This design was run with modified .lib files in place of the original ASAP7 PDK's. Gate delays, capacitances and power were changed (see the excerpt below), so these are not the results of the original ASAP7. The PDK's .lef, .gds and wire RC files are unchanged.

## src/rtl/video_pkg.sv

```systemverilog
// Shared video definitions: default 720p timing, pattern encodings, colour
// constants and the colour-bar lookup.
package video_pkg;

    // 1280x720 progressive timing defaults
    localparam int unsigned H_ACTIVE_720P = 1280;
    localparam int unsigned H_FP_720P     = 110;
    localparam int unsigned H_SYNC_720P   = 40;
    localparam int unsigned H_BP_720P     = 220;
    localparam int unsigned V_ACTIVE_720P = 720;
    localparam int unsigned V_FP_720P     = 5;
    localparam int unsigned V_SYNC_720P   = 5;
    localparam int unsigned V_BP_720P     = 20;

    localparam int unsigned PAT_W = 3;

    localparam logic [PAT_W-1:0] PAT_BARS  = 3'd0;
    localparam logic [PAT_W-1:0] PAT_RAMP  = 3'd1;
    localparam logic [PAT_W-1:0] PAT_CHECK = 3'd2;
    localparam logic [PAT_W-1:0] PAT_SOLID = 3'd3;
    localparam logic [PAT_W-1:0] PAT_MBAR  = 3'd4;

    // Moving bar geometry
    localparam int unsigned MBAR_WIDTH = 16;
    localparam int unsigned MBAR_STEP  = 4;

    typedef struct packed {
        logic [7:0] r;
        logic [7:0] g;
        logic [7:0] b;
    } rgb_t;

    localparam rgb_t COL_WHITE   = rgb_t'(24'hFFFFFF);
    localparam rgb_t COL_YELLOW  = rgb_t'(24'hFFFF00);
    localparam rgb_t COL_CYAN    = rgb_t'(24'h00FFFF);
    localparam rgb_t COL_GREEN   = rgb_t'(24'h00FF00);
    localparam rgb_t COL_MAGENTA = rgb_t'(24'hFF00FF);
    localparam rgb_t COL_RED     = rgb_t'(24'hFF0000);
    localparam rgb_t COL_BLUE    = rgb_t'(24'h0000FF);
    localparam rgb_t COL_BLACK   = rgb_t'(24'h000000);
    localparam rgb_t COL_GREY    = rgb_t'(24'h202020);

    // Colour of bar idx, left to right
    function automatic rgb_t bar_colour(input logic [2:0] idx);
        rgb_t c;
        case (idx)
            3'd0:    c = COL_WHITE;
            3'd1:    c = COL_YELLOW;
            3'd2:    c = COL_CYAN;
            3'd3:    c = COL_GREEN;
            3'd4:    c = COL_MAGENTA;
            3'd5:    c = COL_RED;
            3'd6:    c = COL_BLUE;
            default: c = COL_BLACK;
        endcase
        return c;
    endfunction

endpackage

```

## src/rtl/video_timing_gen.sv

```systemverilog
// Progressive raster timing: h/v counters plus active/sync decode and
// frame/line strobes, all combinational from the current counter state.
// Ports: clk, rst (async, active-high), enable (low clears counters);
//        h_cnt/v_cnt counters; dv_c, hs_c, vs_c (active-high "in sync"),
//        sof_c at (0,0), eof_c at the last cycle of a frame, line_end_c.
module video_timing_gen
    import video_pkg::*;
#(
    parameter int unsigned H_ACTIVE = H_ACTIVE_720P,
    parameter int unsigned H_FP     = H_FP_720P,
    parameter int unsigned H_SYNC   = H_SYNC_720P,
    parameter int unsigned H_BP     = H_BP_720P,
    parameter int unsigned V_ACTIVE = V_ACTIVE_720P,
    parameter int unsigned V_FP     = V_FP_720P,
    parameter int unsigned V_SYNC   = V_SYNC_720P,
    parameter int unsigned V_BP     = V_BP_720P,
    localparam int unsigned H_TOTAL = H_ACTIVE + H_FP + H_SYNC + H_BP,
    localparam int unsigned V_TOTAL = V_ACTIVE + V_FP + V_SYNC + V_BP,
    localparam int unsigned HW      = $clog2(H_TOTAL),
    localparam int unsigned VW      = $clog2(V_TOTAL)
) (
    input  logic          clk,
    input  logic          rst,
    input  logic          enable,
    output logic [HW-1:0] h_cnt,
    output logic [VW-1:0] v_cnt,
    output logic          dv_c,
    output logic          hs_c,
    output logic          vs_c,
    output logic          sof_c,
    output logic          eof_c,
    output logic          line_end_c
);

    localparam int unsigned HS_START = H_ACTIVE + H_FP;
    localparam int unsigned VS_START = V_ACTIVE + V_FP;

    logic last_line_c;

    assign line_end_c  = (32'(h_cnt) == H_TOTAL - 1);
    assign last_line_c = (32'(v_cnt) == V_TOTAL - 1);
    assign eof_c       = line_end_c && last_line_c;
    assign sof_c       = (h_cnt == '0) && (v_cnt == '0);

    assign dv_c = (32'(h_cnt) < H_ACTIVE) && (32'(v_cnt) < V_ACTIVE);
    assign hs_c = (32'(h_cnt) >= HS_START) && (32'(h_cnt) < HS_START + H_SYNC);
    // v_cnt only changes at line wrap, so vs edges land on h_cnt=0
    assign vs_c = (32'(v_cnt) >= VS_START) && (32'(v_cnt) < VS_START + V_SYNC);

    // Raster counters; enable low restarts at pixel (0,0)
    always_ff @(posedge clk or posedge rst) begin
        if (rst) begin
            h_cnt <= '0;
            v_cnt <= '0;
        end else if (!enable) begin
            h_cnt <= '0;
            v_cnt <= '0;
        end else if (line_end_c) begin
            h_cnt <= '0;
            v_cnt <= last_line_c ? '0 : v_cnt + VW'(1);
        end else begin
            h_cnt <= h_cnt + HW'(1);
        end
    end

endmodule

```

## src/rtl/video_pattern_gen.sv

```systemverilog
// Self-timed test-pattern video source on the parallel dv/hs/vs/RGB bus.
// Ports: clk, rst (async, active-high), enable (low = idle, cleared),
//        pattern_sel/solid_rgb (captured at the start of each frame),
//        dv_o/hs_o/vs_o/r_o/g_o/b_o/frame_start_o registered one cycle
//        after the raster position they describe.
module video_pattern_gen
    import video_pkg::*;
#(
    parameter int unsigned H_ACTIVE   = H_ACTIVE_720P,
    parameter int unsigned H_FP       = H_FP_720P,
    parameter int unsigned H_SYNC     = H_SYNC_720P,
    parameter int unsigned H_BP       = H_BP_720P,
    parameter int unsigned V_ACTIVE   = V_ACTIVE_720P,
    parameter int unsigned V_FP       = V_FP_720P,
    parameter int unsigned V_SYNC     = V_SYNC_720P,
    parameter int unsigned V_BP       = V_BP_720P,
    parameter bit          HS_POL     = 1'b1,
    parameter bit          VS_POL     = 1'b1,
    parameter int unsigned CHECK_LOG2 = 5
) (
    input  logic             clk,
    input  logic             rst,
    input  logic             enable,
    input  logic [PAT_W-1:0] pattern_sel,
    input  logic [23:0]      solid_rgb,
    output logic             dv_o,
    output logic             hs_o,
    output logic             vs_o,
    output logic [7:0]       r_o,
    output logic [7:0]       g_o,
    output logic [7:0]       b_o,
    output logic             frame_start_o
);

    localparam int unsigned H_TOTAL = H_ACTIVE + H_FP + H_SYNC + H_BP;
    localparam int unsigned V_TOTAL = V_ACTIVE + V_FP + V_SYNC + V_BP;
    localparam int unsigned HW      = $clog2(H_TOTAL);
    localparam int unsigned VW      = $clog2(V_TOTAL);
    localparam int unsigned BAR_W   = H_ACTIVE / 8;
    localparam int unsigned BW      = (BAR_W > 1) ? $clog2(BAR_W) : 1;

    logic [HW-1:0]    h_cnt;
    logic [VW-1:0]    v_cnt;
    logic             dv_c, hs_c, vs_c, sof_c, eof_c, line_end_c;

    logic [PAT_W-1:0] pat_q;
    rgb_t             solid_q;
    logic [BW-1:0]    bar_pix;
    logic [2:0]       bar_idx;
    logic [HW-1:0]    bar_x;
    logic [7:0]       frame_cnt;

    logic [PAT_W-1:0] pat_c;
    rgb_t             solid_c;
    logic             check_c;
    logic             in_bar_c;
    rgb_t             pix_c;

    video_timing_gen #(
        .H_ACTIVE (H_ACTIVE),
        .H_FP     (H_FP),
        .H_SYNC   (H_SYNC),
        .H_BP     (H_BP),
        .V_ACTIVE (V_ACTIVE),
        .V_FP     (V_FP),
        .V_SYNC   (V_SYNC),
        .V_BP     (V_BP)
    ) u_timing (
        .clk        (clk),
        .rst        (rst),
        .enable     (enable),
        .h_cnt      (h_cnt),
        .v_cnt      (v_cnt),
        .dv_c       (dv_c),
        .hs_c       (hs_c),
        .vs_c       (vs_c),
        .sof_c      (sof_c),
        .eof_c      (eof_c),
        .line_end_c (line_end_c)
    );

    // Pixel (0,0) already uses the selection being captured, so the whole
    // frame is drawn with one pattern.
    assign pat_c   = sof_c ? pattern_sel : pat_q;
    assign solid_c = sof_c ? rgb_t'(solid_rgb) : solid_q;

    assign check_c  = (|(h_cnt & HW'(1 << CHECK_LOG2))) ^ (|(v_cnt & VW'(1 << CHECK_LOG2)));
    assign in_bar_c = (32'(h_cnt) >= 32'(bar_x)) && (32'(h_cnt) < 32'(bar_x) + MBAR_WIDTH);

    // Frame-boundary capture of the pattern selection
    always_ff @(posedge clk or posedge rst) begin
        if (rst) begin
            pat_q   <= PAT_BARS;
            solid_q <= COL_BLACK;
        end else if (!enable) begin
            pat_q   <= PAT_BARS;
            solid_q <= COL_BLACK;
        end else if (sof_c) begin
            pat_q   <= pattern_sel;
            solid_q <= rgb_t'(solid_rgb);
        end
    end

    // Colour-bar index tracks h_cnt incrementally instead of dividing
    always_ff @(posedge clk or posedge rst) begin
        if (rst) begin
            bar_pix <= '0;
            bar_idx <= '0;
        end else if (!enable || line_end_c) begin
            bar_pix <= '0;
            bar_idx <= '0;
        end else if (32'(h_cnt) < H_ACTIVE) begin
            if (32'(bar_pix) == BAR_W - 1) begin
                bar_pix <= '0;
                bar_idx <= bar_idx + 3'd1;
            end else begin
                bar_pix <= bar_pix + BW'(1);
            end
        end
    end

    // Moving-bar position and frame counter advance on the last frame cycle
    always_ff @(posedge clk or posedge rst) begin
        if (rst) begin
            bar_x     <= '0;
            frame_cnt <= '0;
        end else if (!enable) begin
            bar_x     <= '0;
            frame_cnt <= '0;
        end else if (eof_c) begin
            bar_x     <= (32'(bar_x) + MBAR_STEP >= H_ACTIVE) ? '0 : bar_x + HW'(MBAR_STEP);
            frame_cnt <= frame_cnt + 8'd1;
        end
    end

    // Pattern colour for the current raster position
    always_comb begin
        pix_c = COL_BLACK;
        case (pat_c)
            PAT_BARS:  pix_c = bar_colour(bar_idx);
            PAT_RAMP:  pix_c = '{r: 8'(h_cnt), g: 8'(h_cnt), b: 8'(h_cnt)};
            PAT_CHECK: pix_c = check_c ? COL_WHITE : COL_BLACK;
            PAT_SOLID: pix_c = solid_c;
            PAT_MBAR:  pix_c = in_bar_c ? COL_WHITE : COL_GREY;
            default:   pix_c = COL_BLACK;
        endcase
    end

    // Output registers: one cycle after the counter state, mutually aligned
    always_ff @(posedge clk or posedge rst) begin
        if (rst) begin
            dv_o          <= 1'b0;
            hs_o          <= ~HS_POL;
            vs_o          <= ~VS_POL;
            {r_o, g_o, b_o} <= '0;
            frame_start_o <= 1'b0;
        end else if (!enable) begin
            dv_o          <= 1'b0;
            hs_o          <= ~HS_POL;
            vs_o          <= ~VS_POL;
            {r_o, g_o, b_o} <= '0;
            frame_start_o <= 1'b0;
        end else begin
            dv_o          <= dv_c;
            hs_o          <= hs_c ? HS_POL : ~HS_POL;
            vs_o          <= vs_c ? VS_POL : ~VS_POL;
            {r_o, g_o, b_o} <= dv_c ? pix_c : COL_BLACK;
            frame_start_o <= sof_c;
        end
    end

endmodule
```

## config.mk

```make
export PLATFORM = asap7
export DESIGN_NAME = video_pattern_gen
export DESIGN_NICKNAME = d
export VERILOG_FILES = /design/src/rtl/video_pkg.sv /design/src/rtl/video_timing_gen.sv /design/src/rtl/video_pattern_gen.sv
export SDC_FILE = /design/constraint.sdc
export NUM_CORES = 1
export LEC_CHECK = 0
export ABC_CLOCK_PERIOD_IN_PS = 470
export BC_NLDM_LIB_FILES = /design/modified/asap7sc7p5t_AO_RVT_FF_nldm_211120.lib /design/modified/asap7sc7p5t_INVBUF_RVT_FF_nldm_220122.lib /design/modified/asap7sc7p5t_OA_RVT_FF_nldm_211120.lib /design/modified/asap7sc7p5t_SIMPLE_RVT_FF_nldm_211120.lib /design/modified/asap7sc7p5t_SEQ_RVT_FF_nldm_220123.lib
export BUFFER_PORTS_ARGS = -buffer_cell BUFx3_ASAP7_75t_R
export CAP_MARGIN = 20
export CORE_ASPECT_RATIO = 1.25
export CORE_MARGIN = 1
export CORE_UTILIZATION = 30
export CORNER = BC
export CTS_CLUSTER_DIAMETER = 50
export DETAILED_ROUTE_END_ITERATION = 10
export HOLD_SLACK_MARGIN = 3.0
export PLACE_DENSITY_LB_ADDON = 0.1
export RECOVER_POWER = 25
export SLEW_MARGIN = 20
export SYNTH_ARGS = -nofsm -noshare
export SYNTH_HDL_FRONTEND = slang
export SYNTH_SLANG_ARGS = --single-unit
```

## constraint.sdc

```tcl
# times in ps, capacitances in fF
create_clock -name clk -period 470 [get_ports clk]
set_input_delay 94 -clock clk [delete_from_list [all_inputs] [get_ports clk]]
set_output_delay 94 -clock clk [all_outputs]
set_load 2 [all_outputs]
```

## asap7_excerpts/config.mk

```make
# Excerpt of asap7/config.mk
# A value set with ?= is a default, which the design's own settings replace.
export DONT_USE_CELLS          = *x1p*_ASAP7* *xp*_ASAP7*
export DONT_USE_CELLS          += SDF* ICG*
export IO_PLACER_H             ?= M4
export IO_PLACER_V             ?= M5
export PLACE_DENSITY ?= 0.60
export MIN_ROUTING_LAYER       ?= M2
export MIN_CLK_ROUTING_LAYER   ?= M4
export MAX_ROUTING_LAYER       ?= M7
```

## asap7_excerpts/tech.lef

```lef
# Excerpt of asap7/lef/asap7_tech_1x_201209.lef
LAYER M1
  TYPE ROUTING ;
  DIRECTION VERTICAL ;
  PITCH 0.036 ;
  WIDTH 0.018 ;
END M1
LAYER M2
  TYPE ROUTING ;
  DIRECTION HORIZONTAL ;
  WIDTH 0.018 ;
  PITCH 0.045 0.036 ;
END M2
LAYER M3
  TYPE ROUTING ;
  DIRECTION VERTICAL ;
  PITCH 0.036 ;
  WIDTH 0.018 ;
END M3
LAYER M4
  TYPE ROUTING ;
  DIRECTION HORIZONTAL ;
  PITCH 0.048 ;
  WIDTH 0.024 ;
END M4
LAYER M5
  TYPE ROUTING ;
  DIRECTION VERTICAL ;
  PITCH 0.048 ;
  WIDTH 0.024 ;
END M5
LAYER M6
  TYPE ROUTING ;
  DIRECTION HORIZONTAL ;
  PITCH 0.064 ;
  WIDTH 0.032 ;
END M6
LAYER M7
  TYPE ROUTING ;
  DIRECTION VERTICAL ;
  PITCH 0.064 ;
  WIDTH 0.032 ;
  TYPE ROUTING ;
  DIRECTION VERTICAL ;
END M7
# Excerpt of asap7/lef/asap7sc7p5t_28_R_1x_220121a.lef
SITE asap7sc7p5t
  CLASS CORE ;
  SIZE 0.054 BY 0.270 ;
END asap7sc7p5t
```

## asap7_excerpts/setRC.tcl

```tcl
# Excerpt of asap7/setRC.tcl
# kohm/um and fF/um, for estimates until the routed wires are extracted.
set_layer_rc -layer M2 -resistance 4.62311E-02 -capacitance 1.84542E-01
set_layer_rc -layer M3 -resistance 3.63251E-02 -capacitance 1.53955E-01
set_layer_rc -layer M4 -resistance 2.03083E-02 -capacitance 1.89434E-01
set_layer_rc -layer M5 -resistance 1.93005E-02 -capacitance 1.71593E-01
set_layer_rc -layer M6 -resistance 1.18619E-02 -capacitance 1.76146E-01
set_layer_rc -layer M7 -resistance 1.25311E-02 -capacitance 1.47030E-01
set_wire_rc -signal -resistance 3.23151E-02 -capacitance 1.73323E-01
set_wire_rc -clock -resistance 5.13971E-02 -capacitance 1.44549E-01
```

## asap7_excerpts/modified/cells.lib

```liberty
/* modified .lib (not the original values) */
/* An excerpt, not the whole library; the values are the modified ones that the flow read. Cells:
   for some kinds of gate, the type with the most total area after synthesis of run 1. It also
   covers part of the worst setup path after synthesis of run 1. Delay tables are given for some
   arcs of that path, cut to the rows and columns near its slews and loads. Of an arc's conditions,
   only those that set its delay on the path are kept. Further tables are examples, with their first
   few index points only. Units and nominal conditions, the same in each file, are given once. Other
   cells, attributes and tables are omitted. */
/* /design/modified/asap7sc7p5t_AO_RVT_FF_nldm_211120.lib (modified) */
library (asap7sc7p5t_AO_RVT_FF_nldm_211120) {
  delay_model : table_lookup;
  capacitive_load_unit (1,ff);
  leakage_power_unit : "1pW";
  time_unit : "1ps";
  voltage_unit : "1V";
  input_threshold_pct_fall : 50;
  input_threshold_pct_rise : 50;
  nom_voltage : 0.77;
  output_threshold_pct_fall : 50;
  output_threshold_pct_rise : 50;
  slew_lower_threshold_pct_fall : 10;
  slew_lower_threshold_pct_rise : 10;
  slew_upper_threshold_pct_fall : 90;
  slew_upper_threshold_pct_rise : 90;
  lu_table_template (delay_template_7x7_x1) {
    variable_1 : input_net_transition;
    variable_2 : total_output_net_capacitance;
  }
  cell (AO21x1_ASAP7_75t_R) {
    area : 0.08748;
    leakage_power () {
      value : 85.2957;
    }
    pin (Y) {
      direction : output;
      function : "(A1 * A2) + (B)";
      timing () {
        related_pin : "A1";
        timing_sense : positive_unate;
        timing_type : combinational;
        cell_rise (delay_template_7x7_x1) {
          index_1 ("5, 10, 20");
          index_2 ("0.72, 1.44");
          values ( \
            "17.5969, 20.8431", \
            "18.8498, 22.1014", \
            "20.9243, 24.2354" \
          );
        }
      }
    }
    pin (A1) {
      direction : input;
      capacitance : 0.458806;
    }
    pin (A2) {
      direction : input;
      capacitance : 0.469288;
    }
    pin (B) {
      direction : input;
      capacitance : 0.469503;
    }
  }
}
/* /design/modified/asap7sc7p5t_INVBUF_RVT_FF_nldm_220122.lib (modified) */
library (asap7sc7p5t_INVBUF_RVT_FF_nldm_211120) {
  lu_table_template (delay_template_7x7_x1) {
    variable_1 : input_net_transition;
    variable_2 : total_output_net_capacitance;
  }
  cell (BUFx2_ASAP7_75t_R) {
    area : 0.0729;
    leakage_power () {
      value : 59.1454;
    }
    pin (Y) {
      direction : output;
      function : "A";
    }
    pin (A) {
      direction : input;
      capacitance : 0.484715;
    }
  }
  cell (BUFx6f_ASAP7_75t_R) {
    area : 0.1458;
    pin (Y) {
      direction : output;
      function : "A";
      timing () {
        related_pin : "A";
        timing_sense : positive_unate;
        timing_type : combinational;
        cell_fall (delay_template_7x7_x1) {
          index_1 ("10, 20, 40, 80");
          index_2 ("2.88, 5.76, 11.52");
          values ( \
            "14.3007, 16.033, 18.9872", \
            "17.5914, 19.3506, 22.2507", \
            "22.3145, 24.1713, 27.2058", \
            "28.9395, 30.9586, 34.2221" \
          );
        }
      }
    }
    pin (A) {
      direction : input;
      capacitance : 1.11985;
    }
  }
  cell (INVx1_ASAP7_75t_R) {
    area : 0.04374;
    leakage_power () {
      value : 18.5912;
    }
    pin (Y) {
      direction : output;
      function : "!A";
      timing () {
        related_pin : "A";
        timing_sense : negative_unate;
        timing_type : combinational;
        cell_rise (delay_template_7x7_x1) {
          index_1 ("5, 10");
          index_2 ("0.72, 1.44");
          values ( \
            "7.41321, 10.232", \
            "9.52282, 12.6323" \
          );
        }
      }
    }
    pin (A) {
      direction : input;
      capacitance : 0.635856;
    }
  }
}
/* /design/modified/asap7sc7p5t_OA_RVT_FF_nldm_211120.lib (modified) */
library (asap7sc7p5t_OA_RVT_FF_nldm_211120) {
  lu_table_template (delay_template_7x7_x1) {
    variable_1 : input_net_transition;
    variable_2 : total_output_net_capacitance;
  }
  power_lut_template (power_template_7x7_x1) {
    variable_1 : input_transition_time;
    variable_2 : total_output_net_capacitance;
  }
  cell (OA21x2_ASAP7_75t_R) {
    area : 0.10206;
    leakage_power () {
      value : 68.6679;
    }
    pin (Y) {
      direction : output;
      function : "(A1 * B) + (A2 * B)";
      timing () {
        related_pin : "A1";
        timing_sense : positive_unate;
        timing_type : combinational;
        cell_fall (delay_template_7x7_x1) {
          index_1 ("5, 10, 20");
          index_2 ("1.44, 2.88");
          values ( \
            "26.6724, 30.5748", \
            "28.3473, 32.2417", \
            "31.7999, 35.6822" \
          );
        }
      }
      internal_power () {
        related_pin : "B";
        when : "(!A1 * A2)";
        rise_power (power_template_7x7_x1) {
          index_1 ("5, 10");
          index_2 ("1.44, 2.88, 5.76");
          values ( \
            "0.280797, 0.293792, 0.308272", \
            "0.273167, 0.285299, 0.300549" \
          );
        }
      }
    }
    pin (A1) {
      direction : input;
      capacitance : 0.537971;
    }
    pin (A2) {
      direction : input;
      capacitance : 0.564186;
    }
    pin (B) {
      direction : input;
      capacitance : 0.553599;
    }
  }
}
/* /design/modified/asap7sc7p5t_SIMPLE_RVT_FF_nldm_211120.lib (modified) */
library (asap7sc7p5t_SIMPLE_RVT_FF_nldm_250407) {
  lu_table_template (delay_template_7x7) {
    variable_1 : input_net_transition;
    variable_2 : total_output_net_capacitance;
  }
  power_lut_template (power_template_7x7) {
    variable_1 : input_transition_time;
    variable_2 : total_output_net_capacitance;
  }
  cell (AND2x2_ASAP7_75t_R) {
    area : 0.08748;
    cell_leakage_power : 73.1116;
    leakage_power () {
      value : 73.1116;
    }
    pin (Y) {
      direction : output;
      function : "(A * B)";
      timing () {
        related_pin : "B";
        timing_sense : positive_unate;
        timing_type : combinational;
        cell_rise (delay_template_7x7) {
          index_1 ("20, 40");
          index_2 ("2.88, 5.76, 11.52");
          values ( \
            "20.9615, 25.2699, 33.1046", \
            "24.5022, 28.8608, 36.8176" \
          );
        }
      }
    }
    pin (A) {
      direction : input;
      capacitance : 0.395869;
    }
    pin (B) {
      direction : input;
      capacitance : 0.403908;
    }
  }
  cell (MAJx2_ASAP7_75t_R) {
    area : 0.13122;
    cell_leakage_power : 132.383;
    leakage_power () {
      value : 132.383;
    }
    pin (Y) {
      direction : output;
      function : "(A * B) + (A * C) + (B * C)";
      timing () {
        related_pin : "A";
        timing_sense : positive_unate;
        timing_type : combinational;
        cell_rise (delay_template_7x7) {
          index_1 ("5, 10");
          index_2 ("1.44, 2.88");
          values ( \
            "26.1234, 30.1651", \
            "28.3939, 32.4293" \
          );
        }
      }
    }
    pin (A) {
      direction : input;
      capacitance : 0.627085;
    }
    pin (B) {
      direction : input;
      capacitance : 1.18816;
    }
    pin (C) {
      direction : input;
      capacitance : 1.02321;
    }
  }
  cell (NAND2x1_ASAP7_75t_R) {
    area : 0.08748;
    cell_leakage_power : 63.5298;
    leakage_power () {
      value : 63.5298;
    }
    pin (Y) {
      direction : output;
      function : "(!A) + (!B)";
      timing () {
        related_pin : "A";
        timing_sense : negative_unate;
        timing_type : combinational;
        cell_rise (delay_template_7x7) {
          index_1 ("5, 10, 20");
          index_2 ("0.72, 1.44, 2.88");
          values ( \
            "10.4692, 13.1722, 18.4266", \
            "12.6819, 15.4011, 20.6912", \
            "16.5973, 19.8327, 25.3314" \
          );
        }
      }
      internal_power () {
        related_pin : "B";
        rise_power (power_template_7x7) {
          index_1 ("5, 10, 20");
          index_2 ("0.72, 1.44, 2.88");
          values ( \
            "0.424747, 0.464386, 0.500654", \
            "0.387394, 0.421785, 0.461786", \
            "0.374189, 0.394763, 0.422364" \
          );
        }
      }
    }
    pin (A) {
      direction : input;
      capacitance : 0.809235;
    }
    pin (B) {
      direction : input;
      capacitance : 0.810412;
    }
  }
  cell (NOR2x1_ASAP7_75t_R) {
    area : 0.08748;
    cell_leakage_power : 31.1936;
    leakage_power () {
      value : 31.1936;
    }
    pin (Y) {
      direction : output;
      function : "(!A * !B)";
    }
    pin (A) {
      direction : input;
      capacitance : 1.15481;
    }
    pin (B) {
      direction : input;
      capacitance : 1.17044;
    }
  }
  cell (NOR2x2_ASAP7_75t_R) {
    area : 0.1458;
    pin (Y) {
      direction : output;
      function : "(!A * !B)";
      timing () {
        related_pin : "B";
        timing_sense : negative_unate;
        timing_type : combinational;
        cell_rise (delay_template_7x7) {
          index_1 ("20, 40, 80");
          index_2 ("2.88, 5.76");
          values ( \
            "17.696, 24.3138", \
            "22.4128, 31.0758", \
            "28.6722, 40.0112" \
          );
        }
      }
    }
    pin (A) {
      direction : input;
      capacitance : 2.23481;
    }
    pin (B) {
      direction : input;
      capacitance : 2.36017;
    }
  }
  cell (OR3x1_ASAP7_75t_R) {
    area : 0.08748;
    cell_leakage_power : 63.3418;
    leakage_power () {
      value : 63.3418;
    }
    pin (Y) {
      direction : output;
      function : "(A) + (B) + (C)";
    }
    pin (A) {
      direction : input;
      capacitance : 0.555641;
    }
    pin (B) {
      direction : input;
      capacitance : 0.521209;
    }
    pin (C) {
      direction : input;
      capacitance : 0.549328;
    }
  }
  cell (OR4x2_ASAP7_75t_R) {
    area : 0.11664;
    pin (Y) {
      direction : output;
      function : "(A) + (B) + (C) + (D)";
      timing () {
        related_pin : "D";
        timing_sense : positive_unate;
        timing_type : combinational;
        cell_fall (delay_template_7x7) {
          index_1 ("5, 10");
          index_2 ("1.44, 2.88, 5.76, 11.52");
          values ( \
            "34.4486, 38.0225, 43.7391, 53.0994", \
            "35.3285, 38.9012, 44.613, 53.9725" \
          );
        }
      }
    }
    pin (A) {
      direction : input;
      capacitance : 0.55841;
    }
    pin (B) {
      direction : input;
      capacitance : 0.521875;
    }
    pin (C) {
      direction : input;
      capacitance : 0.519931;
    }
    pin (D) {
      direction : input;
      capacitance : 0.535258;
    }
  }
  cell (TIEHIx1_ASAP7_75t_R) {
    area : 0.04374;
    cell_leakage_power : 0.484314;
    leakage_power () {
      value : 0.484314;
    }
    pin (H) {
      direction : output;
      function : "1";
    }
  }
  cell (XNOR2x2_ASAP7_75t_R) {
    area : 0.16038;
    cell_leakage_power : 134.298;
    leakage_power () {
      value : 134.298;
    }
    pin (Y) {
      direction : output;
      function : "(A * B) + (!A * !B)";
      timing () {
        related_pin : "B";
        timing_sense : negative_unate;
        timing_type : combinational;
        when : "!A";
        cell_fall (delay_template_7x7) {
          index_1 ("10, 20");
          index_2 ("1.44, 2.88, 5.76");
          values ( \
            "42.5042, 46.777, 53.7902", \
            "45.6562, 49.9311, 56.9601" \
          );
        }
      }
    }
    pin (A) {
      direction : input;
      capacitance : 0.909082;
    }
    pin (B) {
      direction : input;
      capacitance : 0.852046;
    }
  }
}
/* /design/modified/asap7sc7p5t_SEQ_RVT_FF_nldm_220123.lib (modified) */
library (asap7sc7p5t_SEQ_RVT_FF_nldm_220123) {
  lu_table_template (delay_template_7x7) {
    variable_1 : input_net_transition;
    variable_2 : total_output_net_capacitance;
  }
  power_lut_template (passive_power_template_7x1) {
    variable_1 : input_transition_time;
  }
  cell (DFFASRHQNx1_ASAP7_75t_R) {
    area : 0.37908;
    leakage_power () {
      value : 139.19;
    }
    pin (QN) {
      direction : output;
      function : "IQN";
      timing () {
        related_pin : "CLK";
        timing_sense : non_unate;
        timing_type : rising_edge;
        cell_fall (delay_template_7x7) {
          index_1 ("5, 10");
          index_2 ("0.72, 1.44");
          values ( \
            "44.1921, 48.9332", \
            "46.0461, 50.7933" \
          );
        }
      }
    }
    pin (CLK) {
      direction : input;
      capacitance : 0.488057;
      internal_power () {
        when : "(!D * !RESETN * !SETN * !QN)";
        rise_power (passive_power_template_7x1) {
          index_1 ("5, 10, 20");
          values ( \
            "0.38802, 0.382406, 0.376968" \
          );
        }
      }
    }
    pin (D) {
      direction : input;
      capacitance : 0.604726;
    }
    pin (RESETN) {
      direction : input;
      capacitance : 0.778822;
    }
    pin (SETN) {
      direction : input;
      capacitance : 1.12953;
    }
    ff (IQN,IQNN) {
      clear : "!SETN";
      clocked_on : "CLK";
      next_state : "!D";
      preset : "!RESETN";
    }
  }
}
```

Results with the modified .lib:
* Use of the excerpt's cells after synthesis of run 1
Cells by type:
- DFFASRHQNx1 | number 96, total area 36.392 um2
- OA21x2 | number 51, total area 5.205 um2
- NAND2x1 | number 59, total area 5.161 um2
- INVx1 | number 68, total area 2.974 um2
- AND2x2 | number 33, total area 2.887 um2
- XNOR2x2 | number 17, total area 2.726 um2
- NOR2x1 | number 31, total area 2.712 um2
- BUFx2 | number 36, total area 2.624 um2
- AO21x1 | number 24, total area 2.100 um2
- OR3x1 | number 22, total area 1.925 um2
- BUFx6f | number 6, total area 0.875 um2
- MAJx2 | number 4, total area 0.525 um2
- NOR2x2 | number 1, total area 0.146 um2
- OR4x2 | number 1, total area 0.117 um2
- TIEHIx1 | number 1, total area 0.044 um2
- other types (23) | number 133, total area 15.805 um2
- total | number 583, total area 82.217 um2

* Worst setup path after synthesis of run 1, arc by arc
OpenSTA, ideal clock, no wires.
Launch: path kind register -> register, launch clock arrival 0.0 ps
Arcs:
- DFFASRHQNx1 | arc CLK->QN, transitions rise->fall, input slew 0.0 ps, output load 1.12 fF, cell delay 44.9 ps
- BUFx6f | arc A->Y, transitions fall->fall, input slew 20.5 ps, output load 5.00 fF, cell delay 19.0 ps
- OR4x2 | arc D->Y, transitions fall->fall, input slew 8.6 ps, output load 5.14 fF, cell delay 43.1 ps
- NOR2x2 | arc B->Y, transitions fall->rise, input slew 23.7 ps, output load 3.06 fF, cell delay 19.0 ps
- AND2x2 | arc B->Y, transitions rise->rise, input slew 24.4 ps, output load 3.11 fF, cell delay 22.1 ps
- XNOR2x2 | arc B->Y, transitions rise->fall, input slew 13.5 ps, output load 0.49 fF, cell delay 40.8 ps
- OA22x2 | arc B1->Y, transitions fall->fall, input slew 11.1 ps, output load 0.37 fF, cell delay 28.9 ps
- OA211x2 | arc B->Y, transitions fall->fall, input slew 9.9 ps, output load 0.54 fF, cell delay 39.8 ps
- OA21x2 | arc A1->Y, transitions fall->fall, input slew 14.1 ps, output load 2.77 fF, cell delay 33.4 ps
- BUFx6f | arc A->Y, transitions fall->fall, input slew 18.0 ps, output load 5.38 fF, cell delay 18.4 ps
- OA21x2 | arc A1->Y, transitions fall->fall, input slew 8.8 ps, output load 0.60 fF, cell delay 25.7 ps
At the end point: arrival 335.1 ps, data required time 462.7 ps, path slack 127.6 ps

Results with the modified .lib:
==> results of run 1 <==
-- cell families (layout without fill, tap and decap cells) --
family | count (synthesis) | after routing | synth area share
flip-flops | 96 | 96 | 0.443
XOR/XNOR | 24 | 24 | 0.0473
AO/OA/AOI/OAI | 139 | 139 | 0.193
buffers and inverters | 112 | 151 | 0.0809
AND/OR/NAND/NOR | 207 | 207 | 0.229
adder cells (fa/ha/maj) | 4 | 4 | 0.00638
other | 1 | 96 | 0.000532
-- per-stage QoR --
stage / power (mW) / setup WS [ps] / hold WS (ps) / util / area (sq um)
floorplan: 0.440 / 128 / 55.6 / - / 86.4
global placement: 0.482 / 69.5 / 57.7 / 0.342 / 92.6
detailed placement: 0.483 / 66.6 / 57.9 / 0.342 / 92.6
CTS: 0.659 / 62.0 / 58.6 / 0.348 / 94.1
global route: 0.678 / 49.1 / 59.3 / 0.347 / 94.0
finish: 0.652 / 61.8 / 58.5 / 0.347 / 94.0
-- power by group through the flow --
stage	logic [mW]	clock network, mW	registers (mW)
detailed placement	0.203	0	0.280
finish	0.201	0.179	0.272
global route	0.212	0.192	0.274
floorplan	0.162	0	0.278
CTS	0.204	0.183	0.272
global placement	0.202	0	0.280
-- layout make-up --
class | instances | area [sq um]
tie | 96 | 4.20
inverter | 68 | 2.97
fill | 1345 | 177
tap | 136 | 3.97
clock buffer | 11 | 1.14
multi-input combinational | 374 | 39.1
clock inverter | 5 | 0.379
timing repair buffer | 67 | 5.83
sequential | 96 | 36.4
-- state kept, by name, summed over array words and instances (netlist names) --
signal / flops
pat_q: 3
u_timing.h_cnt: 11
vs_o: 1
bar_x: 9
bar_pix: 8
b_o: 8
dv_o: 1
bar_idx: 3
g_o: 8
frame_start_o: 1
hs_o: 1
r_o: 8
solid_q: 24
u_timing.v_cnt: 10
-- how the worst max path moves through the flow --
stage,to,cells after the start
4_1_cts,r_o[3]$_DFF_PP0_,8
6_report,r_o[3]$_DFF_PP0_,8
3_5_place_dp,r_o[3]$_DFF_PP0_,8
3_3_place_gp,g_o[4]$_DFF_PP0_,8
5_1_grt,r_o[3]$_DFF_PP0_,8
2_1_floorplan,b_o[6]$_DFF_PP0_,10
-- critical path, stage by stage (launching register included) --
cell and delay [ps]:
DFFASRHQNx1 78, OR4x2 54, NOR2x2 21, XNOR2x1 35, XNOR2x1 34, AO221x1 30, OA211x2 31, OA21x2 57
OA21x2 46
-- cells in the final DEF (no fill, tap or decap), types with 4 or more instances in the layout --
cell	count
DFFASRHQNx1	96
TIEHIx1	96
INVx1	68
BUFx3	65
NAND2x1	59
OA21x2	51
AND2x2	33
NOR2x1	31
AND3x1	24
AO21x1	24
OR3x1	22
OA22x2	22
XNOR2x2	17
OR4x1	10
AOI21x1	10
OA211x2	10
BUFx4	10
OAI21x1	9
OR2x2	8
AND4x1	7
AND5x1	6
XOR2x2	4
MAJx2	4
AO221x1	4
-- per-layer routing --
layer	up-vias	part of all wire	wire length, um
M1	2098	-	-
M2	3094	0.39	675
M3	181	0.53	921
M4	38	0.046	80
M5	0	0.027	46
M6	0	0	0
M7	-	0	0
==> impl_results.md, run 1 <==
- CTS Root Buffer Type: BUFx4
- Initial Util: 0.304
- Max_slew headroom: -0.0845
- VDD IR max: 1.68 mV
- R2R depth: 8
- Worst-Margin Slew: 347 ps
- M4 Usage GRT: 0.0146
- Switching Power: 0.210 mW
- Fin Setup TNS: 0 ps
- Count leader, synth: DFFASRHQNx1
- Worst path required time: between 500 and 600 ps
- Post-CTS resize count: 0
- Max Freq: 2450 MHz
- Final ANT Viol Nets: 0
- Mean Syn Cell Area: 0.141 sq um
- Area of the core: 271 sq um
- Leakage: 34.9 nW
- Sequential fraction of the synthesis area: 0.443
- Most Crowded Layer GR: M3
- Worst r2r dst: r_o[3]$_DFF_PP0_
- CTS tree: done
- M2 Use GR: 0.133
- Die area: 345 sq um
- Chip height: 20.5 um
- Mapped Area: 82.2 sq um
- IO buf count: 57
- Wire length of the first global-routing pass: 2.71 mm
- Number of post-CTS setup repair buffers: 0
- Post-DP HPWL: 1.19 mm
- Fraction of layout cells with a size suffix above 1: 0.333
- Global placer's final weighted congestion: 0.530
- Internal: roughly 0.44 mW
- Max-slew violations: between 90 and 100
- Final Setup Violations: 0
- GRT M3 Usage: 0.136
- Async SR Flop Fraction: 1.00
- DR WL/cell: just over 2 um
- Final worst path period need: about 410 ps
- Total global routing track utilization: 0.0626
- Critical Path End Type: flip-flop
- Worst hold path class: reg2reg
- Vias in the first global route: between 5000 and 6000
- Combinational Power Share: 0.308
- Cell variety after synth: 38
- DR iter-0 viols: around 140
- Clock latency on the worst-skew pair: 53 ps
- Drt total wl: ~1.7 mm
- Hold path depth: 2
- Synth top area share: 0.443
- Pin count of the biggest net entering global routing: 97
- Vias per cell: 6.34
- Share of power burned in registers: 0.418
- Hold Buf Count CTS: 0
- Cells after synthesis: 583
- Max_cap viols: 1
- Run status: finished, violations left
- Clk pin slew, worst setup/hold paths: 23 ps
- Residual DRC: 0
- Total gr overflow: 0
- Bufs on Longest Clock Path: 2
- Die width: 16.8 um
- Ant. Diodes: 0
- Leading post-synthesis cells by cell area: DFFASRHQNx1 44%, OA21x2 6.3%, NAND2x1 6.3%, OA22x2 3.9%, INVx1 3.6%
- Placed cells: 837
- Setup crit start kind: flip-flop
- Crit path from: bar_x[5]$_DFFE_PP0P_
- Rows: 68
- Yosys warns: 1
- Final Hold Fails: 0
- Area growth syn-to-layout: 14.3%
- Hold EP: bar_pix[1]$_DFFE_PP0P_
- Period utilization: 0.869
- Largest area contributor in the netlist: DFFASRHQNx1
- Number of synthesized register bits: 96
- Post-synth top cells: 96 x DFFASRHQNx1, 68 x INVx1, 59 x NAND2x1
- Routed via count: 5411
- Pwr per Cell Area: 6930 nW/um^2
- Switching part of the total: 0.322
- Num CTS Buffers: 9
- Crit path kind: reg2reg
- Min-delay src: bar_pix[1]$_DFFE_PP0P_
- H-tree levels: 3
- WP data arrival: 445 ps
- Post-layout nets: about 740
- Pre-antenna DRT Iters: 4
- Layout Skew: 3.80 ps
- Finished Layout Cells: 853
- Clock Power Share: 0.274
- Reg-to-reg slack, setup: between 60 and 70 ps
- Num ports: 58
- Most used DFF post-synth: DFFASRHQNx1
- Worst R2R Start: bar_x[5]$_DFFE_PP0P_
- Violated checks: max-capacitance violations, max-slew violations
- RSZ-0062 raised after global routing: false
- Clock sink count: 96
- Top fanout value on the critical path: 21
(Power assumes the default switching activity.)
==> run 2, diff against run 1 <==
- ABC_AREA: not set -> 1
Results with the modified .lib:
==> run 2 against run 1 <==
  * The flow still finishes with violations (max-capacitance violations, max-slew violations)
  * Cell count rose by 10%
  * Synthesized area rose by 6.0%
  * Synthesized cell count rose by 14%
  * Largest power group unchanged
  * Flip-flop and latch count did not move
  * Core utilization fell by 0.12 points
  * Via count rose by 8.0%
==> impl_results.md, run 2 <==
- Run status: finished, violations left
- Violated checks: max-capacitance violations, max-slew violations
- Clock sink count: 96 (unchanged)
- Overall power: 0.723 mW (+11%)
- Most frequent cells in the layout: 96 x DFFASRHQNx1, 96 x TIEHIx1, 94 x INVx1, 77 x AND3x1, 61 x NOR2x1
- IO buf count: 57 (unchanged)
- Mean Syn Cell Area: 0.131 sq um (-7.4%)
- Async SR Flop Fraction: 1.00 (unchanged)
- CTS Root Buffer Type: BUFx4
- Worst path required time: 509 ps (+2 ps)
- Vias per cell: 6.22 (-1.9%)
- Final Hold Fails: 0 (unchanged)
- Fraction of layout cells with a size suffix above 1: 0.220 (-0.113)
- R2R depth: 9 (+1)
- Num CTS Buffers: 9 (unchanged)
- Cells after synthesis: 667 (+14%)
- Max_cap viols: 1 (unchanged)
- Pre-CTS setup slack: 95.9 ps (+29.3 ps)
- H-tree levels: 3 (unchanged)
- M4 Usage GRT: 0.0148 (+0.000279)
- Reg-to-reg slack, setup: 115 ps (+54 ps)
- Most Crowded Layer GR: M3
- Yosys warns: 1 (unchanged)
- Pin count of the biggest net entering global routing: 60 (-38%)
- Chip height: 21.1 um (+2.7%)
- Clock latency on the worst-skew pair: 55 ps (+2 ps)
- Post-layout nets: 824 (+11%)
- VDD IR max: 1.96 mV (+17%)
- Die area: 363 sq um (+5.3%)
- Sequential fraction of the synthesis area: 0.418 (-0.0250)
- Initial Util: 0.304 (about the same)
- Residual DRC: 0 (unchanged)
- Number of synthesized register bits: 96 (unchanged)
- Count leader, synth: DFFASRHQNx1
- Mapped Area: 87.1 sq um (+6.0%)
- Pre-antenna DRT Iters: 2 (-2)
- Total gr overflow: 0 (unchanged)
- Hold EP: bar_pix[0]$_DFFE_PP0P_
- Setup crit start kind: flip-flop
- Max Freq: 2820 MHz (+15%)
- Fin Setup TNS: 0 ps (unchanged)
- Bufs on Longest Clock Path: 2 (unchanged)
- Final ANT Viol Nets: 0 (unchanged)
- M4 wire len: 99 um (+24%)
- Vias in the first global route: 5530 (+8.1%)
- Critical path's largest stage delay: 79 ps (about the same)
- M2 Use GR: 0.135 (+0.00260)
- Worst r2r dst: bar_idx[0]$_DFFE_PP0P_
- Post-synth top cells: 96 x DFFASRHQNx1, 94 x INVx1, 77 x AND3x1
- Number of post-CTS setup repair buffers: 0 (unchanged)
- Clk pin slew, worst setup/hold paths: 24 ps (about the same)
- Wire length of the first global-routing pass: 2.99 mm (+10%)
- Leading post-synthesis cells by cell area: DFFASRHQNx1 42%, AND3x1 7.7%, NOR2x1 6.1%, AND2x2 5.9%, AOI21x1 5.8%
- M3 Wirelength: 1.07 mm (+16%)
- Ant. Diodes: 0 (unchanged)
- Largest area contributor in the netlist: DFFASRHQNx1
- Top fanout value on the critical path: 10 (-52%)
- Final worst path period need: 355 ps (-53.6 ps)
- Post-DP HPWL: 1.50 mm (+26%)
- Leakage: 39.8 nW (+14%)
- Crit path kind: reg2reg
- Largest Register: solid_q
- Worst hold path class: reg2reg
- WL M2: 712 um (+5.5%)
- Worst-Margin Slew: 522 ps (+175 ps)
- Slowest cell on crit path: DFFASRHQNx1
- RSZ-0062 raised after global routing: false
- Max_slew headroom: -0.632 (-0.547)
- Min-delay src: bar_pix[0]$_DFFE_PP0P_
- Max reg flops: 24 (unchanged)
- GRT M3 Usage: 0.151 (+0.0154)
- Worst-path cell chain: INVx2, AND4x1, AND4x1, AO21x1, INVx2, NAND2x1, AND2x2, AO21x1, AND2x2
- Area of the core: 287 sq um (+6.0%)
- CTS tree: done
- Critical Path End Type: flip-flop
- WP data arrival: 394 ps (-51 ps)
- Area growth syn-to-layout: 13.9%
- DR WL/cell: 2.04 um (+1.1%)
- Rows: 70 (+2.9%)
- Global placer's final weighted congestion: 0.554 (+4.5%)
- Cell variety after synth: 31 (-18%)
- Hold Buf Count CTS: 0 (unchanged)
- Hold Slack: 48.7 ps (-9.76 ps)
- Post-CTS resize count: 0 (unchanged)
- Fillers: 1472 (+9.4%)
- Max-slew violations: 60 (-38%)
- Final Setup Violations: 0 (unchanged)
- Die width: 17.2 um (+2.6%)
- DR iter-0 viols: 87 (-37%)
- Drt total wl: 1.92 mm (+11%)
- Hold path depth: 1 (-1)
- Num ports: 58 (unchanged)
- Pwr per Cell Area: 7280 nW/um^2 (+5.0%)
- Total global routing track utilization: 0.0661 (+0.00353)
- Biggest regs: solid_q: 24 flops, u_timing.h_cnt: 11 flops, u_timing.v_cnt: 10 flops
- Worst R2R Start: u_timing.h_cnt[5]$_DFF_PP0_
- Final worst setup slack: 115 ps (+53.6 ps)
- Synth top area share: 0.418 (-0.0250)
- Routed via count: 5844 (+8.0%)
- Layout Skew: 4.50 ps (+0.698 ps)
- Period utilization: 0.754 (-0.114)
- Most used DFF post-synth: DFFASRHQNx1
## run 2: how the worst max path moves through the flow
stage          slack [ps]                endpoint                   startpoint  cells after the start
4_1_cts               115  bar_idx[0]$_DFFE_PP0P_  u_timing.h_cnt[5]$_DFF_PP0_                      9
2_1_floorplan         132        b_o[0]$_DFF_PP0_                          rst                      1
3_5_place_dp           96    bar_x[5]$_DFFE_PP0P_                       enable                      7
5_1_grt               102  bar_idx[0]$_DFFE_PP0P_  u_timing.h_cnt[5]$_DFF_PP0_                      9
6_report              115  bar_idx[0]$_DFFE_PP0P_  u_timing.h_cnt[5]$_DFF_PP0_                      9
3_3_place_gp          102    bar_x[5]$_DFFE_PP0P_                       enable                      7
## run 2: kinds of logic after synthesis
group	Yosys count	synth area share
buffers and inverters	137	0.0863
AND/OR/NAND/NOR	288	0.308
AO/OA/AOI/OAI	130	0.161
flip-flops	96	0.418
XOR/XNOR	13	0.0239
adder cells (fa/ha/maj)	2	0.00301
other	1	0.000502
## run 2: area by class of cell
type	instances	area (sq um)	share of cell area
multi-input cells	433	43.2	0.435
flip-flops and latches	96	36.4	0.367
repair buffers	61	5.37	0.0541
inverters	97	4.29	0.0432
tie cells	96	4.20	0.0423
well taps	140	4.08	0.0411
clock buffers	10	1.02	0.0103
clock inverters	6	0.729	0.00734
## run 2: report_power, final
group	switching [mW]	total, mW	internal [mW]
Sequential	0.0203	0.295	0.274
Clock	0.111	0.183	0.0721
Combinational	0.125	0.245	0.120
## run 2: worst max-delay path, delay by kind of cell, from the launching register on
family	cells	cell delay [ps]
AOI/OAI and AO/OA	2	66
buffers and inverters	2	64
DFF	1	79
and+or+nand+nor	5	128
## run 2: per-stage QoR
stage	std cells	util	instance area (sq um)
after floorplan	762	-	91.3
after global placement	923	0.340	97.6
after detailed placement	923	0.340	97.6
after CTS	939	0.346	99.3
after global routing	939	0.346	99.3
final	939	0.346	99.3
## run 2: per-layer routing
layer / vias up / part of all wire
M5: 0 / 0.020
M6: 0 / 0
M7: - / 0
M4: 37 / 0.052
M1: 2298 / -
M3: 198 / 0.56
M2: 3311 / 0.37
